`config.mk`:
```
export PLATFORM = ihp-sg13g2
export DESIGN_NAME = vga_pixel_queue_flat
export DESIGN_NICKNAME = d
export VERILOG_FILES = /design/src/rtl/vga_pixel_queue_if.sv /design/src/rtl/vga_pixel_queue.sv /design/src/flat_wrapper.sv
export SDC_FILE = /design/constraint.sdc
export NUM_CORES = 1
export LEC_CHECK = 0
export BUFFER_PORTS_ARGS = -buffer_cell sg13g2_buf_4
export CAP_MARGIN = 20
export CORE_MARGIN = 18
export CORE_UTILIZATION = 60
export DETAILED_ROUTE_END_ITERATION = 6
export PLACE_DENSITY = 0.81
export SLEW_MARGIN = 5
export SYNTH_ARGS = -nofsm -noshare
export SYNTH_HDL_FRONTEND = slang
export SYNTH_SLANG_ARGS = --single-unit
```
`constraint.sdc`:
```
create_clock -name CLOCK_50 -period 3.9 [get_ports CLOCK_50]
set_clock_uncertainty 0.2 [all_clocks]
set_input_delay 0.195 -clock CLOCK_50 [delete_from_list [all_inputs] [get_ports CLOCK_50]]
set_output_delay 0.195 -clock CLOCK_50 [all_outputs]
set_load 0.01 [all_outputs]
```
`src/rtl/vga_pixel_queue_if.sv`:
```
// ============================================================================
// Module      : vga_pixel_queue_if
// Description : Pixel-stream input and framebuffer write port of vga_pixel_queue
// Revision    : 1.0  initial release
// ============================================================================
`default_nettype none

interface vga_pixel_queue_if;
  logic [7:0]  vga_x;
  logic [6:0]  vga_y;
  logic [2:0]  vga_colour;
  logic        vga_plot;
  logic        fb_ready;
  logic [14:0] fb_addr;
  logic [2:0]  fb_data;
  logic        fb_we;

  // master: drawing muxer plus framebuffer side; slave: the queue itself
  modport master (
    output vga_x, vga_y, vga_colour, vga_plot, fb_ready,
    input  fb_addr, fb_data, fb_we
  );

  modport slave (
    input  vga_x, vga_y, vga_colour, vga_plot, fb_ready,
    output fb_addr, fb_data, fb_we
  );
endinterface

`default_nettype wire

```
`src/rtl/vga_pixel_queue.sv`:
```
// ============================================================================
// Module      : vga_pixel_queue
// Description : Buffers the plot stream in a FIFO and drains it into the
//               160x120 framebuffer; optional clipping via VGA_PIXEL_QUEUE_CLIP_EN
// Revision    : 1.0  initial release
// ============================================================================
`default_nettype none

module vga_pixel_queue #(
  parameter int DEPTH = 16,
  parameter int AW    = 4
) (
  input  wire logic       CLOCK_50,
  input  wire logic       Reset,
  vga_pixel_queue_if.slave bus,
  input  wire logic       clr_status,
  output logic            busy,
  output logic            overflow,
  output logic [7:0]      drop_count
);

  localparam logic [AW:0] FULL_CNT = (AW + 1)'(DEPTH);

  typedef enum logic [0:0] {
    IDLE  = 1'b0,
    WRITE = 1'b1
  } state_t;

  state_t        state;
  logic [17:0]   mem [DEPTH];
  logic [AW-1:0] wr_ptr;
  logic [AW-1:0] rd_ptr;
  logic [AW:0]   count;

  logic [14:0]   pix_addr;
  logic          in_range;
  logic          push_req;
  logic          pop;
  logic          push;
  logic          drop;
  logic          fifo_full;
  logic          fifo_empty;
  logic [17:0]   head;

  // y*160 + x as two shifts and an add; the operands never exceed 15 bits
  assign pix_addr = {1'b0, bus.vga_y, 7'b0} + {3'b0, bus.vga_y, 5'b0} + {7'b0, bus.vga_x};

`ifdef VGA_PIXEL_QUEUE_CLIP_EN
  assign in_range = (bus.vga_x < 8'd160) && (bus.vga_y < 7'd120);
`else
  assign in_range = 1'b1;
`endif

  assign fifo_full  = (count == FULL_CNT);
  assign fifo_empty = (count == '0);
  assign head       = mem[rd_ptr];

  // Pop uses the registered count, so a pixel pushed into an empty FIFO
  // waits one edge before it can be loaded.
  assign pop      = !fifo_empty && ((state == IDLE) || bus.fb_ready);
  assign push_req = bus.vga_plot && in_range;
  assign push     = push_req && (!fifo_full || pop);
  assign drop     = push_req && fifo_full && !pop;

  assign busy = !fifo_empty || (state == WRITE);

  always_ff @(posedge CLOCK_50) begin
    if (push) begin
      mem[wr_ptr] <= {pix_addr, bus.vga_colour};
    end
  end

  always_ff @(posedge CLOCK_50 or negedge Reset) begin
    if (!Reset) begin
      wr_ptr <= '0;
      rd_ptr <= '0;
      count  <= '0;
    end else begin
      if (push) begin
        wr_ptr <= wr_ptr + 1'b1;
      end
      if (pop) begin
        rd_ptr <= rd_ptr + 1'b1;
      end
      case ({push, pop})
        2'b10:   count <= count + 1'b1;
        2'b01:   count <= count - 1'b1;
        default: count <= count;
      endcase
    end
  end

  always_ff @(posedge CLOCK_50 or negedge Reset) begin
    if (!Reset) begin
      state       <= IDLE;
      bus.fb_we   <= 1'b0;
      bus.fb_addr <= '0;
      bus.fb_data <= '0;
    end else begin
      case (state)
        IDLE: begin
          if (!fifo_empty) begin
            bus.fb_addr <= head[17:3];
            bus.fb_data <= head[2:0];
            bus.fb_we   <= 1'b1;
            state       <= WRITE;
          end
        end
        WRITE: begin
          if (bus.fb_ready) begin
            if (!fifo_empty) begin
              bus.fb_addr <= head[17:3];
              bus.fb_data <= head[2:0];
            end else begin
              bus.fb_we <= 1'b0;
              state     <= IDLE;
            end
          end
        end
        default: begin
          state     <= IDLE;
          bus.fb_we <= 1'b0;
        end
      endcase
    end
  end

  // A drop on the same edge as a clear wins and restarts the count at one
  always_ff @(posedge CLOCK_50 or negedge Reset) begin
    if (!Reset) begin
      overflow   <= 1'b0;
      drop_count <= '0;
    end else if (drop) begin
      overflow <= 1'b1;
      if (clr_status) begin
        drop_count <= 8'd1;
      end else if (drop_count != 8'hFF) begin
        drop_count <= drop_count + 8'd1;
      end
    end else if (clr_status) begin
      overflow   <= 1'b0;
      drop_count <= '0;
    end
  end

endmodule

`default_nettype wire

```
`src/flat_wrapper.sv`:
```
// flat-port wrapper written by rule: the top's interface ports become plain ports
module vga_pixel_queue_flat 
#(
  parameter int DEPTH = 16,
  parameter int AW    = 4
)
  (CLOCK_50, Reset, clr_status, busy, overflow, drop_count, bus_vga_x, bus_vga_y, bus_vga_colour, bus_vga_plot, bus_fb_ready, bus_fb_addr, bus_fb_data, bus_fb_we);
  vga_pixel_queue_if bus_i ();
  input  wire logic CLOCK_50;
  input  wire logic Reset;
  input  wire logic clr_status;
  output logic busy;
  output logic overflow;
  output logic [7:0] drop_count;
  input wire logic [$bits(bus_i.vga_x)-1:0] bus_vga_x;
  input wire logic [$bits(bus_i.vga_y)-1:0] bus_vga_y;
  input wire logic [$bits(bus_i.vga_colour)-1:0] bus_vga_colour;
  input wire logic [$bits(bus_i.vga_plot)-1:0] bus_vga_plot;
  input wire logic [$bits(bus_i.fb_ready)-1:0] bus_fb_ready;
  output wire logic [$bits(bus_i.fb_addr)-1:0] bus_fb_addr;
  output wire logic [$bits(bus_i.fb_data)-1:0] bus_fb_data;
  output wire logic [$bits(bus_i.fb_we)-1:0] bus_fb_we;
  assign bus_i.vga_x = bus_vga_x;
  assign bus_i.vga_y = bus_vga_y;
  assign bus_i.vga_colour = bus_vga_colour;
  assign bus_i.vga_plot = bus_vga_plot;
  assign bus_i.fb_ready = bus_fb_ready;
  assign bus_fb_addr = bus_i.fb_addr;
  assign bus_fb_data = bus_i.fb_data;
  assign bus_fb_we = bus_i.fb_we;
  vga_pixel_queue #(.DEPTH(DEPTH), .AW(AW)) u_core (.CLOCK_50(CLOCK_50), .Reset(Reset), .bus(bus_i), .clr_status(clr_status), .busy(busy), .overflow(overflow), .drop_count(drop_count));
endmodule
```
==> results of run 1 <==
## cells in the final DEF (no fill, tap or decap), drive strengths merged
cell and n:
and4 2, nand2b 5, xor2 9, mux4 90, nor2b 5, nand3b 3
a21o 6, nor2 69, tiehi 288, and2 13, a221oi 4, nor4 2
inv 11, dfrbpq 330, nand2 164, nand4 4, mux2 149, or4 2
a21oi 47, buf 243, or3 4, or2 7, and3 2, xnor2 19
nand3 14, a22oi 5, o21ai 150, nor3 6, dlygate4sd3 13
## per-stage QoR
step	util [%]	setup WS, ns	area, um2
after global placement	66.2	1.67	31000
after CTS	71.9	1.62	33600
after detailed placement	66.2	1.56	31000
after floorplan	-	2.25	30400
after global routing	71.9	1.48	33600
final	71.9	1.58	33600
## logic make-up after synthesis
logic type / synth area share (%)
compound gates: 6.97
simple gates: 8.51
other cells: 0.0256
xor+xnor: 1.43
mux: 21.6
flops: 57.0
buf+inv: 4.45
## layer usage
layer   track usage, %  part of all wire (%)  vias to the layer above
Metal1               -                     -                     5327
Metal2            25.7                    57                     4789
Metal3            14.5                    41                      164
Metal4           0.168                   2.1                        2
Metal5               0                0.0084                        -
## repair_timing
action | CTS | global route
hold buffers | 13 | 0
endpoints found under the hold margin | 34 | 0
setup endpoints to repair | 0 | 0
## power by group
part	internal (mW)	total, mW	switching [mW]
logic	1.97	3.37	1.39
registers	6.70	7.27	0.574
clock network	1.98	2.97	0.990
## worst max-delay path by stage
stage	start	to	slack, ns	depth (start not counted)
floorplan	u_core.count[2]$_DFFE_PN0P_	u_core.mem[2][2]$_DFFE_PP_	2.25	11
global placement	bus_vga_y[2]	u_core.mem[6][14]$_DFFE_PP_	1.67	11
detailed placement	bus_vga_y[2]	u_core.mem[6][14]$_DFFE_PP_	1.56	11
CTS	bus_vga_plot	u_core.mem[12][4]$_DFFE_PP_	1.62	7
global route	bus_vga_plot	u_core.mem[12][4]$_DFFE_PP_	1.48	7
finish	bus_vga_plot	u_core.mem[12][2]$_DFFE_PP_	1.58	7
## worst max-delay path, delay by kind of cell
kind	cells	cell delay, ns
AND/OR/NAND/NOR	1	0.68
multiplexers	1	0.22
buffers and inverters	4	0.96
AO/OA/AOI/OAI	1	0.27
## synth_stat cells, drive strengths merged
master	n
tiehi	1
nor3	6
or2	7
and4	2
xor2	9
and3	2
nor2	69
nand3	14
nor4	2
a21oi	47
xnor2	19
o21ai	150
nand4	4
a21o	6
nand2	164
buf	126
mux4	90
a221oi	4
nand2b	5
inv	11
dfrbpq	330
and2	13
or4	2
nor2b	5
mux2	149
a22oi	5
nand3b	3
or3	4
## cell type report
| class | count | share of cell area, % |
|---|---|---|
| flip-flops and latches | 330 | 48.1 |
| multi-input cells | 781 | 32.5 |
| clock buffers | 58 | 7.24 |
| tie cells | 288 | 6.22 |
| repair buffers | 198 | 5.74 |
| inverters | 11 | 0.184 |
## flip-flops by register name, summed over array words and instances (netlist names)
signal and flops:
u_core.bus.fb_data 3, u_core.overflow 1, u_core.bus.fb_we 1, u_core.drop_count 8
u_core.bus.fb_addr 15, u_core.rd_ptr 4, u_core.wr_ptr 4, u_core.count 5
u_core.state 1, u_core.mem 288
==> impl_summary.txt, run 1 <==
----------------------------------------------------
[Status]
  Result of the run ... finished clean

[Critical path]
  Critical-path top delay cell ... nor4_1
  Required time of the critical path ... 3.90 ns
  Worst Reg-to-Reg Cells ... 5
  Worst R2R Setup Slack ... 1.64 ns
  Endpoint of the worst-slack reg-to-reg timing path ... u_core.mem[12][2]$_DFFE_PP_
  Largest stage delay, worst path ... 0.68 ns
  CP dominant cell by count ... buf_1
  Worst-path cell chain ... dlygate4sd3_1 -> buf_4 -> buf_1 -> o21ai_1 -> nor4_1 -> buf_1 -> mux2_1
  CP Max Fanout ... 8
  Crit path capture type ... flop
  Kind of critical path ... in -> reg
  Reg-to-reg startpoint ... u_core.count[0]$_DFFE_PN0P_
  Crit path launch type ... primary input
  Data arrival, critical path ... 2.32 ns

[Synthesis]
  Post-synthesis cell count ... 1249
  Flip-flop and latch count after synthesis ... 330
  Netlist Area Pre-Place ... 0.0284 mm2
  Netlist cell types ... 38
  Top cells by area, synth ... dfrbpq_1 (57%), mux4_1 (12%), mux2_1 (9.5%)
  Post-synth top area cell ... dfrbpq_1
  Avg Inst Size Synth ... 22.7 um2
  Yosys warnings ... 1
  Share of the yosys chip area belonging to registers ... 57.0%
  Area share of the largest cell type after synthesis ... 57.0%

[Placed design]
  Port Buf Inserts ... 51
  Post-Place Cells ... 1595
  Final HPWL DP ... 35.0 mm
  Gp weighted congestion ... 0.471

[Clock network]
  Post-cts gate resize count ... 0
  Number of buffers inserted to repair setup after CTS ... 0
  Maximum buffer depth of the clock tree ... 3
  Root Buffer ... buf_8
  Clock latency on the worst-skew pair ... 0.32 ns
  Depth of the CTS H-tree ... 3
  Sink count of the clock tree ... 330
  Number of clock buffers inserted by TritonCTS ... 51
  TritonCTS clock tree ... done
  Reg clk slew, reported paths ... 0.03 ns

[Timing]
  Final-report hold violation count ... 0
  Setup violators final ... 0
  Pins over their fanout limit ... 0
  Worst slew pin tran ... 0.753 ns
  Fmax ... 0.430 GHz
  Setup repair after global routing missed its margin ... false
  Final Max Tran Viols ... 0
  Final TNS setup ... 0 ns
  Relative slew slack ... 70.0%
  Fin crit share ... 59.6%
  Hold slack ... 0.0425 ns
  Tmin final ... 2.32 ns

[Power]
  Max IR drop VDD ... 9.24 mV
  Power density over the cells ... 405 mW/mm2
  Total design power ... 13.6 mW
  Leak ... 1090 nW

[GRT]
  Largest net degree at the start of global routing ... 9
  Leftover overflow at the end of global routing ... 0
  Overall global routing resource usage ... 9.79%
  Wire length of the first global-routing pass ... 75.7 mm
  Number of global-route vias before repair ... 10700
  Antenna violations before repair ... 0

[Floorplan]
  Horizontal die dimension ... 253 um
  Die Area ... 0.0642 mm2
  Die Ht ... 253 um
  Floorplan core area ... 0.0467 mm2
  Count of standard-cell rows ... 57
  Count of pins on the block boundary ... 52
  Starting Density ... 60.7%
  Tap Cells ... 0

[Routing]
  Drt wl/cell ... 28.7 um
  Post-route Metal2 wirelength ... 27.0 mm
  WL Metal4 ... 999 um
  Wirelength, routed ... 47.8 mm
  Length of routed Metal3 wiring ... 19.8 mm
  DR pass1 iterations ... 4
  Post-route antenna net violation count ... 0
  Number of violations reported at the end of detailed-routing iteration 0 ... 686
  Total via count after detailed routing ... 10300
  Remaining DRCs ... 0
  Average vias per placed instance ... 6.17

[Worst hold path]
  Worst Hold Depth ... 3
  Tightest Hold Check Type ... in -> reg
  WHS Endpoint ... u_core.mem[0][8]$_DFFE_PP_
  Hold wc startpoint ... bus_vga_x[5]

[Flow run]
  Reported max-cap violation count ... 0

[Layout]
  Count of nets after finishing ... 1684
  ANT cells ... 0
  Layout cell share with drive strength beyond 1 ... 7.26%
  Count of filler cells inserted in the layout ... 1850
  Area of combinational cells with multiple inputs ... 0.0109 mm2
  Register cell area after layout ... 0.0162 mm2
  Filler-free cell count of the finished design ... 1666
  Layout area overhead ... 18.5%

----------------------------------------------------
No activity file was read; power rests on OpenSTA's default activity.
==> run 2: changes to the inputs <==
--- a/config.mk
+++ b/config.mk
@@ -5,6 +5,7 @@
 export SDC_FILE = /design/constraint.sdc
 export NUM_CORES = 1
 export LEC_CHECK = 0
+export ABC_AREA = 1
 export BUFFER_PORTS_ARGS = -buffer_cell sg13g2_buf_4
 export CAP_MARGIN = 20
 export CORE_MARGIN = 18
==> constraint.sdc (replaced) <==
create_clock -name CLOCK_50 -period 2.3 [get_ports CLOCK_50]
set_clock_uncertainty 0.2 [all_clocks]
set_input_delay 0.115 -clock CLOCK_50 [delete_from_list [all_inputs] [get_ports CLOCK_50]]
set_output_delay 0.115 -clock CLOCK_50 [all_outputs]
set_load 0.01 [all_outputs]
==> run 2 against run 1 <==
Die area is essentially flat. Via count grew 31%. Total power grew 72%. First-iteration DRC count grew 62%. Critical path type is now reg -> reg. Hold slack lost 0.014 ns. Sequential share of layout area shrank 0.91 points. Cell area grew 1.9%. Synthesized area is essentially flat. Highest routed layer unchanged.
==> impl_summary.txt, run 2 <==
----------------------------------------------------
[Clock network]
  Post-cts gate resize count ... 0 (unchanged)
  Root Buffer ... buf_8
  TritonCTS clock tree ... done
  Number of clock buffers inserted by TritonCTS ... 51 (unchanged)
  Maximum buffer depth of the clock tree ... 3 (unchanged)
  Number of buffers inserted to repair setup after CTS ... 0 (unchanged)
  Reg clk slew, reported paths ... 0.03 ns (about the same)
  Sink count of the clock tree ... 330 (unchanged)
  Number of hold buffers added after CTS ... 19 (+6)
  Clock latency on the worst-skew pair ... 0.33 ns (about the same)
  Depth of the CTS H-tree ... 3 (unchanged)

[Critical path]
  Crit path launch type ... flop
  Data arrival, critical path ... 2.09 ns (-0.23 ns)
  Critical-path top delay cell ... nor2b_1
  Worst-path cell chain ... inv_1 -> nand4_1 -> nor2_1 -> nor2_2 -> inv_2 -> nor2_1 -> nand2_1 -> nor2b_1 -> buf_4 -> buf_2 -> nand2_1 -> o21ai_1
  Kind of critical path ... reg -> reg
  Largest stage delay, worst path ... 0.33 ns (-0.35 ns)
  Crit path capture type ... flop
  CP Max Fanout ... 8 (unchanged)
  Required time of the critical path ... 2.29 ns (-1.61 ns)

[Layout]
  Post-layout util ... 73.3% (+1.4 points)
  Count of nets after finishing ... 2184 (+30%)
  Area of combinational cells with multiple inputs ... 0.0104 mm2 (-4.6%)
  Highest-count cells in the layout ignoring fill and taps ... dfrbpq_1 (330), tiehi (288), a21oi_1 (259)
  Final cell area excluding filler cells ... 0.0343 mm2 (+1.9%)
  Flip-flop count of the largest register after layout ... 288 (unchanged)
  Layout area overhead ... 20.9%
  Biggest register ... u_core.mem
  Count of filler cells inserted in the layout ... 1983 (+7.2%)
  Top Registers ... u_core.mem (288), u_core.bus.fb_addr (15), u_core.drop_count (8)
  Register cell area after layout ... 0.0162 mm2 (unchanged)
  Most common cell after layout, fill and taps aside ... dfrbpq_1
  Layout cell share with drive strength beyond 1 ... 7.76% (+0.49 points)
  ANT cells ... 0 (unchanged)

[Placed design]
  Area of placed instances ... 0.0315 mm2 (+1.8%)
  Final HPWL DP ... 45.6 mm (+30%)
  Port Buf Inserts ... 51 (unchanged)
  Place WS ... 0.241 ns (-1.31 ns)
  Gp weighted congestion ... 0.487 (+3.2%)

[Timing]
  Final worst slack ... 0.198 ns (-1.38 ns)
  Worst slew pin tran ... 0.499 ns (-0.254 ns)
  Fmax ... 0.476 GHz
  Tmin final ... 2.10 ns
  Pins over their fanout limit ... 0 (unchanged)
  Relative slew slack ... 80.1% (+10 points)
  Final TNS setup ... 0 ns (unchanged)
  Fin crit share ... 91.4%
  Setup violators final ... 0 (unchanged)
  Final-report hold violation count ... 0 (unchanged)
  Setup repair after global routing missed its margin ... false
  Final Max Tran Viols ... 0 (unchanged)

[GRT]
  Wire length of the first global-routing pass ... 93.5 mm (+24%)
  Overall global routing resource usage ... 12.4% (+2.6 points)
  Number of global-route vias before repair ... 13200 (+23%)
  Largest net degree at the start of global routing ... 9 (unchanged)
  Leftover overflow at the end of global routing ... 0 (unchanged)
  Antenna violations before repair ... 0 (unchanged)

[Routing]
  Remaining DRCs ... 0 (unchanged)
  Number of violations reported at the end of detailed-routing iteration 0 ... 1114 (+62%)
  Total via count after detailed routing ... 13500 (+31%)
  DR pass1 iterations ... 4 (unchanged)
  Post-route antenna net violation count ... 0 (unchanged)
  Average vias per placed instance ... 6.24 (+1.1%)
  Wirelength, routed ... 61.0 mm (+28%)
  Drt wl/cell ... 28.2 um (-1.9%)

[Worst hold path]
  Tightest Hold Check Type ... in -> reg

[Synthesis]
  Area share of the largest cell type after synthesis ... 57.0% (about the same)
  Top cells by area, synth ... dfrbpq_1 (57%), a21oi_1 (8.3%), nor2_1 (6.0%)
  Post-synthesis cell count ... 1685 (+35%)
  Netlist cell types ... 28 (-26%)
  Share of the yosys chip area belonging to registers ... 57.0% (about the same)
  Flip-flop and latch count after synthesis ... 330 (unchanged)
  Netlist Area Pre-Place ... 0.0283 mm2 (about the same)
  Most common library cells after synthesis ... dfrbpq_1 (330), a21oi_1 (259), nor2_1 (234)
  Dominant synthesized flop cell ... dfrbpq_1
  Most common cell in the netlist ... dfrbpq_1
  Post-synth top area cell ... dfrbpq_1
  Avg Inst Size Synth ... 16.8 um2 (-26%)
  Yosys warnings ... 1 (unchanged)

[Power]
  Total design power ... 23.4 mW (+72%)
  Power density over the cells ... 682 mW/mm2 (+68%)
  Leak ... 1020 nW (-6.4%)
  Max IR drop VDD ... 9.94 mV (+7.5%)

[Status]
  Result of the run ... finished clean

[Floorplan]
  Count of pins on the block boundary ... 52 (unchanged)
  Die Area ... 0.0642 mm2 (about the same)
  Horizontal die dimension ... 253 um (about the same)
  Count of standard-cell rows ... 57 (unchanged)
  Floorplan core area ... 0.0467 mm2 (unchanged)
  Tap Cells ... 0 (unchanged)
  Die Ht ... 253 um (about the same)
  Starting Density ... 60.6% (about the same)

[Flow run]
  Reported max-cap violation count ... 0 (unchanged)

----------------------------------------------------
run 2: cell count changes in the layout (fill, tap and decap cells not counted), sizes merged, moves of 84 or more:
cell and change:
nor2 +172, mux4 -90, inv +85, mux2 -99, nand3 +84, a21oi +224
run 2: critical path, delay by kind of cell, from the launching register on:
family / cells / cell delay [ns]
AND/OR/NAND/NOR: 7 / 0.95
buffers and inverters: 4 / 0.56
flip-flops: 1 / 0.21
AO/OA/AOI/OAI: 1 / 0.04
run 2: report_power, final:
| part | internal [mW] | switching (mW) | total (mW) |
|---|---|---|---|
| combinational | 2.30 | 3.48 | 5.77 |
| sequential | 11.5 | 1.06 | 12.5 |
| clock | 3.36 | 1.70 | 5.06 |
| total | 17.1 | 6.23 | 23.4 |
run 2: logic make-up (layout without fill, tap and decap cells):
kind of cell	after synthesis	count (layout)	share of synthesized area (%)
xor+xnor	24	24	1.23
simple gates	569	569	15.8
mux	50	50	3.20
other cells	1	288	0.0256
compound gates	478	478	16.5
flops	330	330	57.0
buf+inv	233	427	6.16
run 2: metrics by stage:
stage | cells | hold slack [ns]
after floorplan | 1972 | -0.0263
after global placement | 2089 | 0.0502
after detailed placement | 2089 | 0.0593
after CTS | 2166 | 0.000373
after global routing | 2166 | 0.0483
final | 2166 | 0.0287
run 2: path summary, 6_finish.rpt:
path                                        startpoint                      endpoint  slack (ns)  cells after the start
hold reg to reg                 u_core.state$_DFF_PN0_  u_core.bus.fb_we$_DFFE_PN0P_        0.06                      1
setup / recovery           u_core.count[2]$_DFFE_PN0P_    u_core.mem[9][6]$_DFFE_PP_        0.20                     12
hold / removal                            bus_vga_x[6]  u_core.mem[13][10]$_DFFE_PP_        0.03                      6
min in group asynchronous                        Reset  u_core.wr_ptr[1]$_DFFE_PN0P_        0.20                      2
max in group asynchronous                        Reset  u_core.rd_ptr[0]$_DFFE_PN0P_        1.12                      4
setup reg to reg           u_core.count[2]$_DFFE_PN0P_    u_core.mem[9][6]$_DFFE_PP_        0.20                     12
run 2: metal layers:
layer | track usage, % | wire length [um] | part of all wire, %
Metal5 | 0 | 62 | 0.10
Metal4 | 0.559 | 3640 | 6.0
Metal3 | 18.5 | 25400 | 42
Metal2 | 32.0 | 31900 | 52
run 2: cell type report:
| class | instances | share of cell area, % |
|---|---|---|
| inverters | 96 | 1.54 |
| flip-flops and latches | 330 | 47.2 |
| multi-input cells | 1121 | 30.4 |
| repair buffers | 273 | 7.64 |
| tie cells | 288 | 6.10 |
| clock buffers | 58 | 7.11 |
==> run 3: changes to the inputs <==
--- a/config.mk
+++ b/config.mk
@@ -10,6 +10,7 @@
 export CAP_MARGIN = 20
 export CORE_MARGIN = 18
 export CORE_UTILIZATION = 60
+export CTS_BUF_LIST = sg13g2_buf_8
 export DETAILED_ROUTE_END_ITERATION = 6
 export PLACE_DENSITY = 0.81
 export SLEW_MARGIN = 5
==> run 3 against run 2 <==
Count of clock-buffer cells in the layout is 1 lower. Sequential share of layout area increased by 1.6 points. Setup slack got worse by 0.0052 ns. Core utilization is 2.5 points lower. Combinational power is 0.7% lower. Wire length decreased by 2.2%. Total power shrank 8.1%. Clock power fell by 36%. First-iteration DRC count down 8.7%. Via count decreased by 1.2%. Critical path type unchanged. Largest cell class unchanged.
==> impl_summary.txt, run 3 (synthesis gave the netlist of run 2 again) <==
----------------------------------------------------
[Layout]
  Layout area overhead ... 16.8%
  Count of filler cells inserted in the layout ... 2121 (+7.0%)
  Count of nets after finishing ... 2179 (-0.23%)
  Top Registers ... u_core.mem (288), u_core.bus.fb_addr (15), u_core.drop_count (8)
  Highest-count cells in the layout ignoring fill and taps ... dfrbpq_1 (330), tiehi (288), a21oi_1 (259)
  Most common cell after layout, fill and taps aside ... dfrbpq_1
  Layout cell share with drive strength beyond 1 ... 7.77% (+0.018 points)
  Biggest register ... u_core.mem
  Flip-flop count of the largest register after layout ... 288 (unchanged)
  ANT cells ... 0 (unchanged)

[Routing]
  Total via count after detailed routing ... 13400 (-1.2%)
  Post-route antenna net violation count ... 0 (unchanged)
  Post-route Metal2 wirelength ... 30.8 mm (-3.6%)
  Length of routed Metal3 wiring ... 25.5 mm (+0.54%)
  WL Metal4 ... 3.31 mm (-9.1%)
  Average vias per placed instance ... 6.18 (-0.94%)
  Drt wl/cell ... 27.6 um (-2.0%)
  Wirelength, routed ... 59.6 mm (-2.2%)
  DR pass1 iterations ... 5 (+1)
  Remaining DRCs ... 0 (unchanged)
  Number of violations reported at the end of detailed-routing iteration 0 ... 1017 (-8.7%)

[Timing]
  Worst slew pin tran ... 0.459 ns (-0.0404 ns)
  Fmax ... 0.475 GHz (-0.25%)
  Final TNS setup ... 0 ns (unchanged)
  Setup repair after global routing missed its margin ... false
  Final-report hold violation count ... 0 (unchanged)
  Final worst slack ... 0.193 ns (-0.00524 ns)
  Setup violators final ... 0 (unchanged)
  Final Max Tran Viols ... 0 (unchanged)
  Pins over their fanout limit ... 0 (unchanged)
  Relative slew slack ... 81.7% (+1.6 points)
  Fin crit share ... 91.6% (+0.23 points)
  Hold slack ... 0.0258 ns (-0.00292 ns)
  Tmin final ... 2.11 ns (+0.00524 ns)

[Critical path]
  Critical-path top delay cell ... nor2b_1
  CP Max Fanout ... 8 (unchanged)
  Worst-path cell chain ... inv_1 -> nand4_1 -> nor2_1 -> nor2_2 -> inv_2 -> nor2_1 -> nand2_1 -> nor2b_1 -> buf_4 -> buf_2 -> nand2_1 -> o21ai_1
  Family with the most delay on the worst path ... simple AND/OR/NAND/NOR gates
  Crit path capture type ... flop
  Kind of critical path ... reg -> reg
  Required time of the critical path ... 2.27 ns (-0.02 ns)
  Largest stage delay, worst path ... 0.33 ns (about the same)
  Data arrival, critical path ... 2.07 ns (-0.02 ns)
  Crit path launch type ... flop
  Crit path buffers/inverters ... 4 (unchanged)

[Power]
  Power density over the cells ... 649 mW/mm2 (-4.9%)
  Switching share of power ... 27.5% (+0.80 points)
  Clock Power Share ... 15.2% (-6.5 points)
  Leak ... 1050 nW (+2.7%)
  Internal power ... 15.6 mW (-9.1%)
  Total design power ... 21.5 mW (-8.1%)
  Max IR drop VDD ... 5.93 mV (-40%)
  Sequential fraction of design power ... 58.1% (+4.5 points)
  Net Switching ... 5.90 mW (-5.3%)
  Part of the power in combinational logic ... 26.7% (+2.0 points)

[Floorplan]
  Floorplan core area ... 0.0467 mm2 (unchanged)
  Count of pins on the block boundary ... 52 (unchanged)
  Die Ht ... 253 um (unchanged)
  Count of standard-cell rows ... 57 (unchanged)
  Tap Cells ... 0 (unchanged)
  Die Area ... 0.0642 mm2 (unchanged)
  Horizontal die dimension ... 253 um (unchanged)
  Starting Density ... 60.6% (unchanged)

[Placed design]
  Final HPWL DP ... 45.6 mm (unchanged)
  Port Buf Inserts ... 51 (unchanged)
  Place WS ... 0.241 ns (unchanged)
  Gp weighted congestion ... 0.487 (unchanged)

[GRT]
  Largest net degree at the start of global routing ... 9 (unchanged)
  Number of global-route vias before repair ... 13100 (-0.46%)
  Wire length of the first global-routing pass ... 91.9 mm (-1.7%)
  Overall global routing resource usage ... 12.1% (-0.24 points)
  Antenna violations before repair ... 0 (unchanged)
  Leftover overflow at the end of global routing ... 0 (unchanged)

[Clock network]
  Post-cts gate resize count ... 0 (unchanged)
  TritonCTS clock tree ... done
  Depth of the CTS H-tree ... 3 (unchanged)
  Number of buffers inserted to repair setup after CTS ... 0 (unchanged)
  Number of clock buffers inserted by TritonCTS ... 51 (unchanged)
  Maximum buffer depth of the clock tree ... 3 (unchanged)
  Root Buffer ... buf_8
  Reg clk slew, reported paths ... 0.03 ns (about the same)
  Sink count of the clock tree ... 330 (unchanged)
  Clock latency on the worst-skew pair ... 0.30 ns (-0.03 ns)

[Flow run]
  Reported max-cap violation count ... 0 (unchanged)

[Status]
  Result of the run ... finished clean

[Worst hold path]
  Tightest Hold Check Type ... in -> reg

----------------------------------------------------
[run 3: cell count changes in the layout (fill, tap and decap cells not counted), sizes merged]
cell,before,now
inv,96,97
buf,312,311
dlygate4sd3,19,14
[run 3: what timing repair did]
action	4_1_cts	5_1_grt
hold buffers	14	0
hold endpoints to repair	79	0
setup endpoints to repair	0	0
[run 3: stage by stage]
| step | util, % | instance area, um2 | std cells |
|---|---|---|---|
| CTS | 70.8 | 33100 | 2161 |
| global route | 70.8 | 33100 | 2161 |
| floorplan | - | 30400 | 1972 |
| detailed placement | 67.4 | 31500 | 2089 |
| finish | 70.8 | 33100 | 2161 |
| global placement | 67.4 | 31500 | 2089 |
[run 3: worst reg2reg max path: cells and delay by family, from the launching register on]
kind            cells  stage delay, ns
simple gates        7            0.96
compound gates      1            0.04
buf+inv             4            0.57
flops               1            0.22
[run 3: final timing paths]
kind / start / to / slack [ns] / cells past startpoint
setup / recovery: u_core.count[2]$_DFFE_PN0P_ / u_core.mem[9][6]$_DFFE_PP_ / 0.19 / 12
hold reg to reg: u_core.state$_DFF_PN0_ / u_core.bus.fb_we$_DFFE_PN0P_ / 0.07 / 1
setup reg to reg: u_core.count[2]$_DFFE_PN0P_ / u_core.mem[9][6]$_DFFE_PP_ / 0.19 / 12
max in group asynchronous: Reset / u_core.rd_ptr[0]$_DFFE_PN0P_ / 1.11 / 4
min in group asynchronous: Reset / u_core.wr_ptr[1]$_DFFE_PN0P_ / 0.22 / 2
hold / removal: bus_vga_x[5] / u_core.mem[12][8]$_DFFE_PP_ / 0.03 / 3
[run 3: routing by layer]
layer	GRT usage, %	vias up	share of wire (%)
Metal1	-	6594	-
Metal2	30.7	6234	52
Metal3	18.6	517	43
Metal4	0.499	14	5.6
Metal5	0	-	0.086
[run 3: power groups by stage]
| stage | logic (mW) | registers (mW) | clock network [mW] |
|---|---|---|---|
| finish | 5.73 | 12.5 | 3.26 |
| global route | 6.35 | 12.7 | 3.47 |
| CTS | 5.63 | 12.5 | 3.27 |
| detailed placement | 5.56 | 12.5 | 0 |
| global placement | 5.33 | 12.5 | 0 |
| floorplan | 3.87 | 12.1 | 0 |
[run 3: cell type report]
| cell class | count | area [um2] | area share [%] |
|---|---|---|---|
| clock buffers | 57 | 1340 | 4.06 |
| clock inverters | 1 | 18.1 | 0.0548 |
| inverters | 96 | 526 | 1.59 |
| multi-input cells | 1121 | 10400 | 31.5 |
| flip-flops and latches | 330 | 16200 | 48.8 |
| tie cells | 288 | 2090 | 6.31 |
| repair buffers | 268 | 2540 | 7.66 |
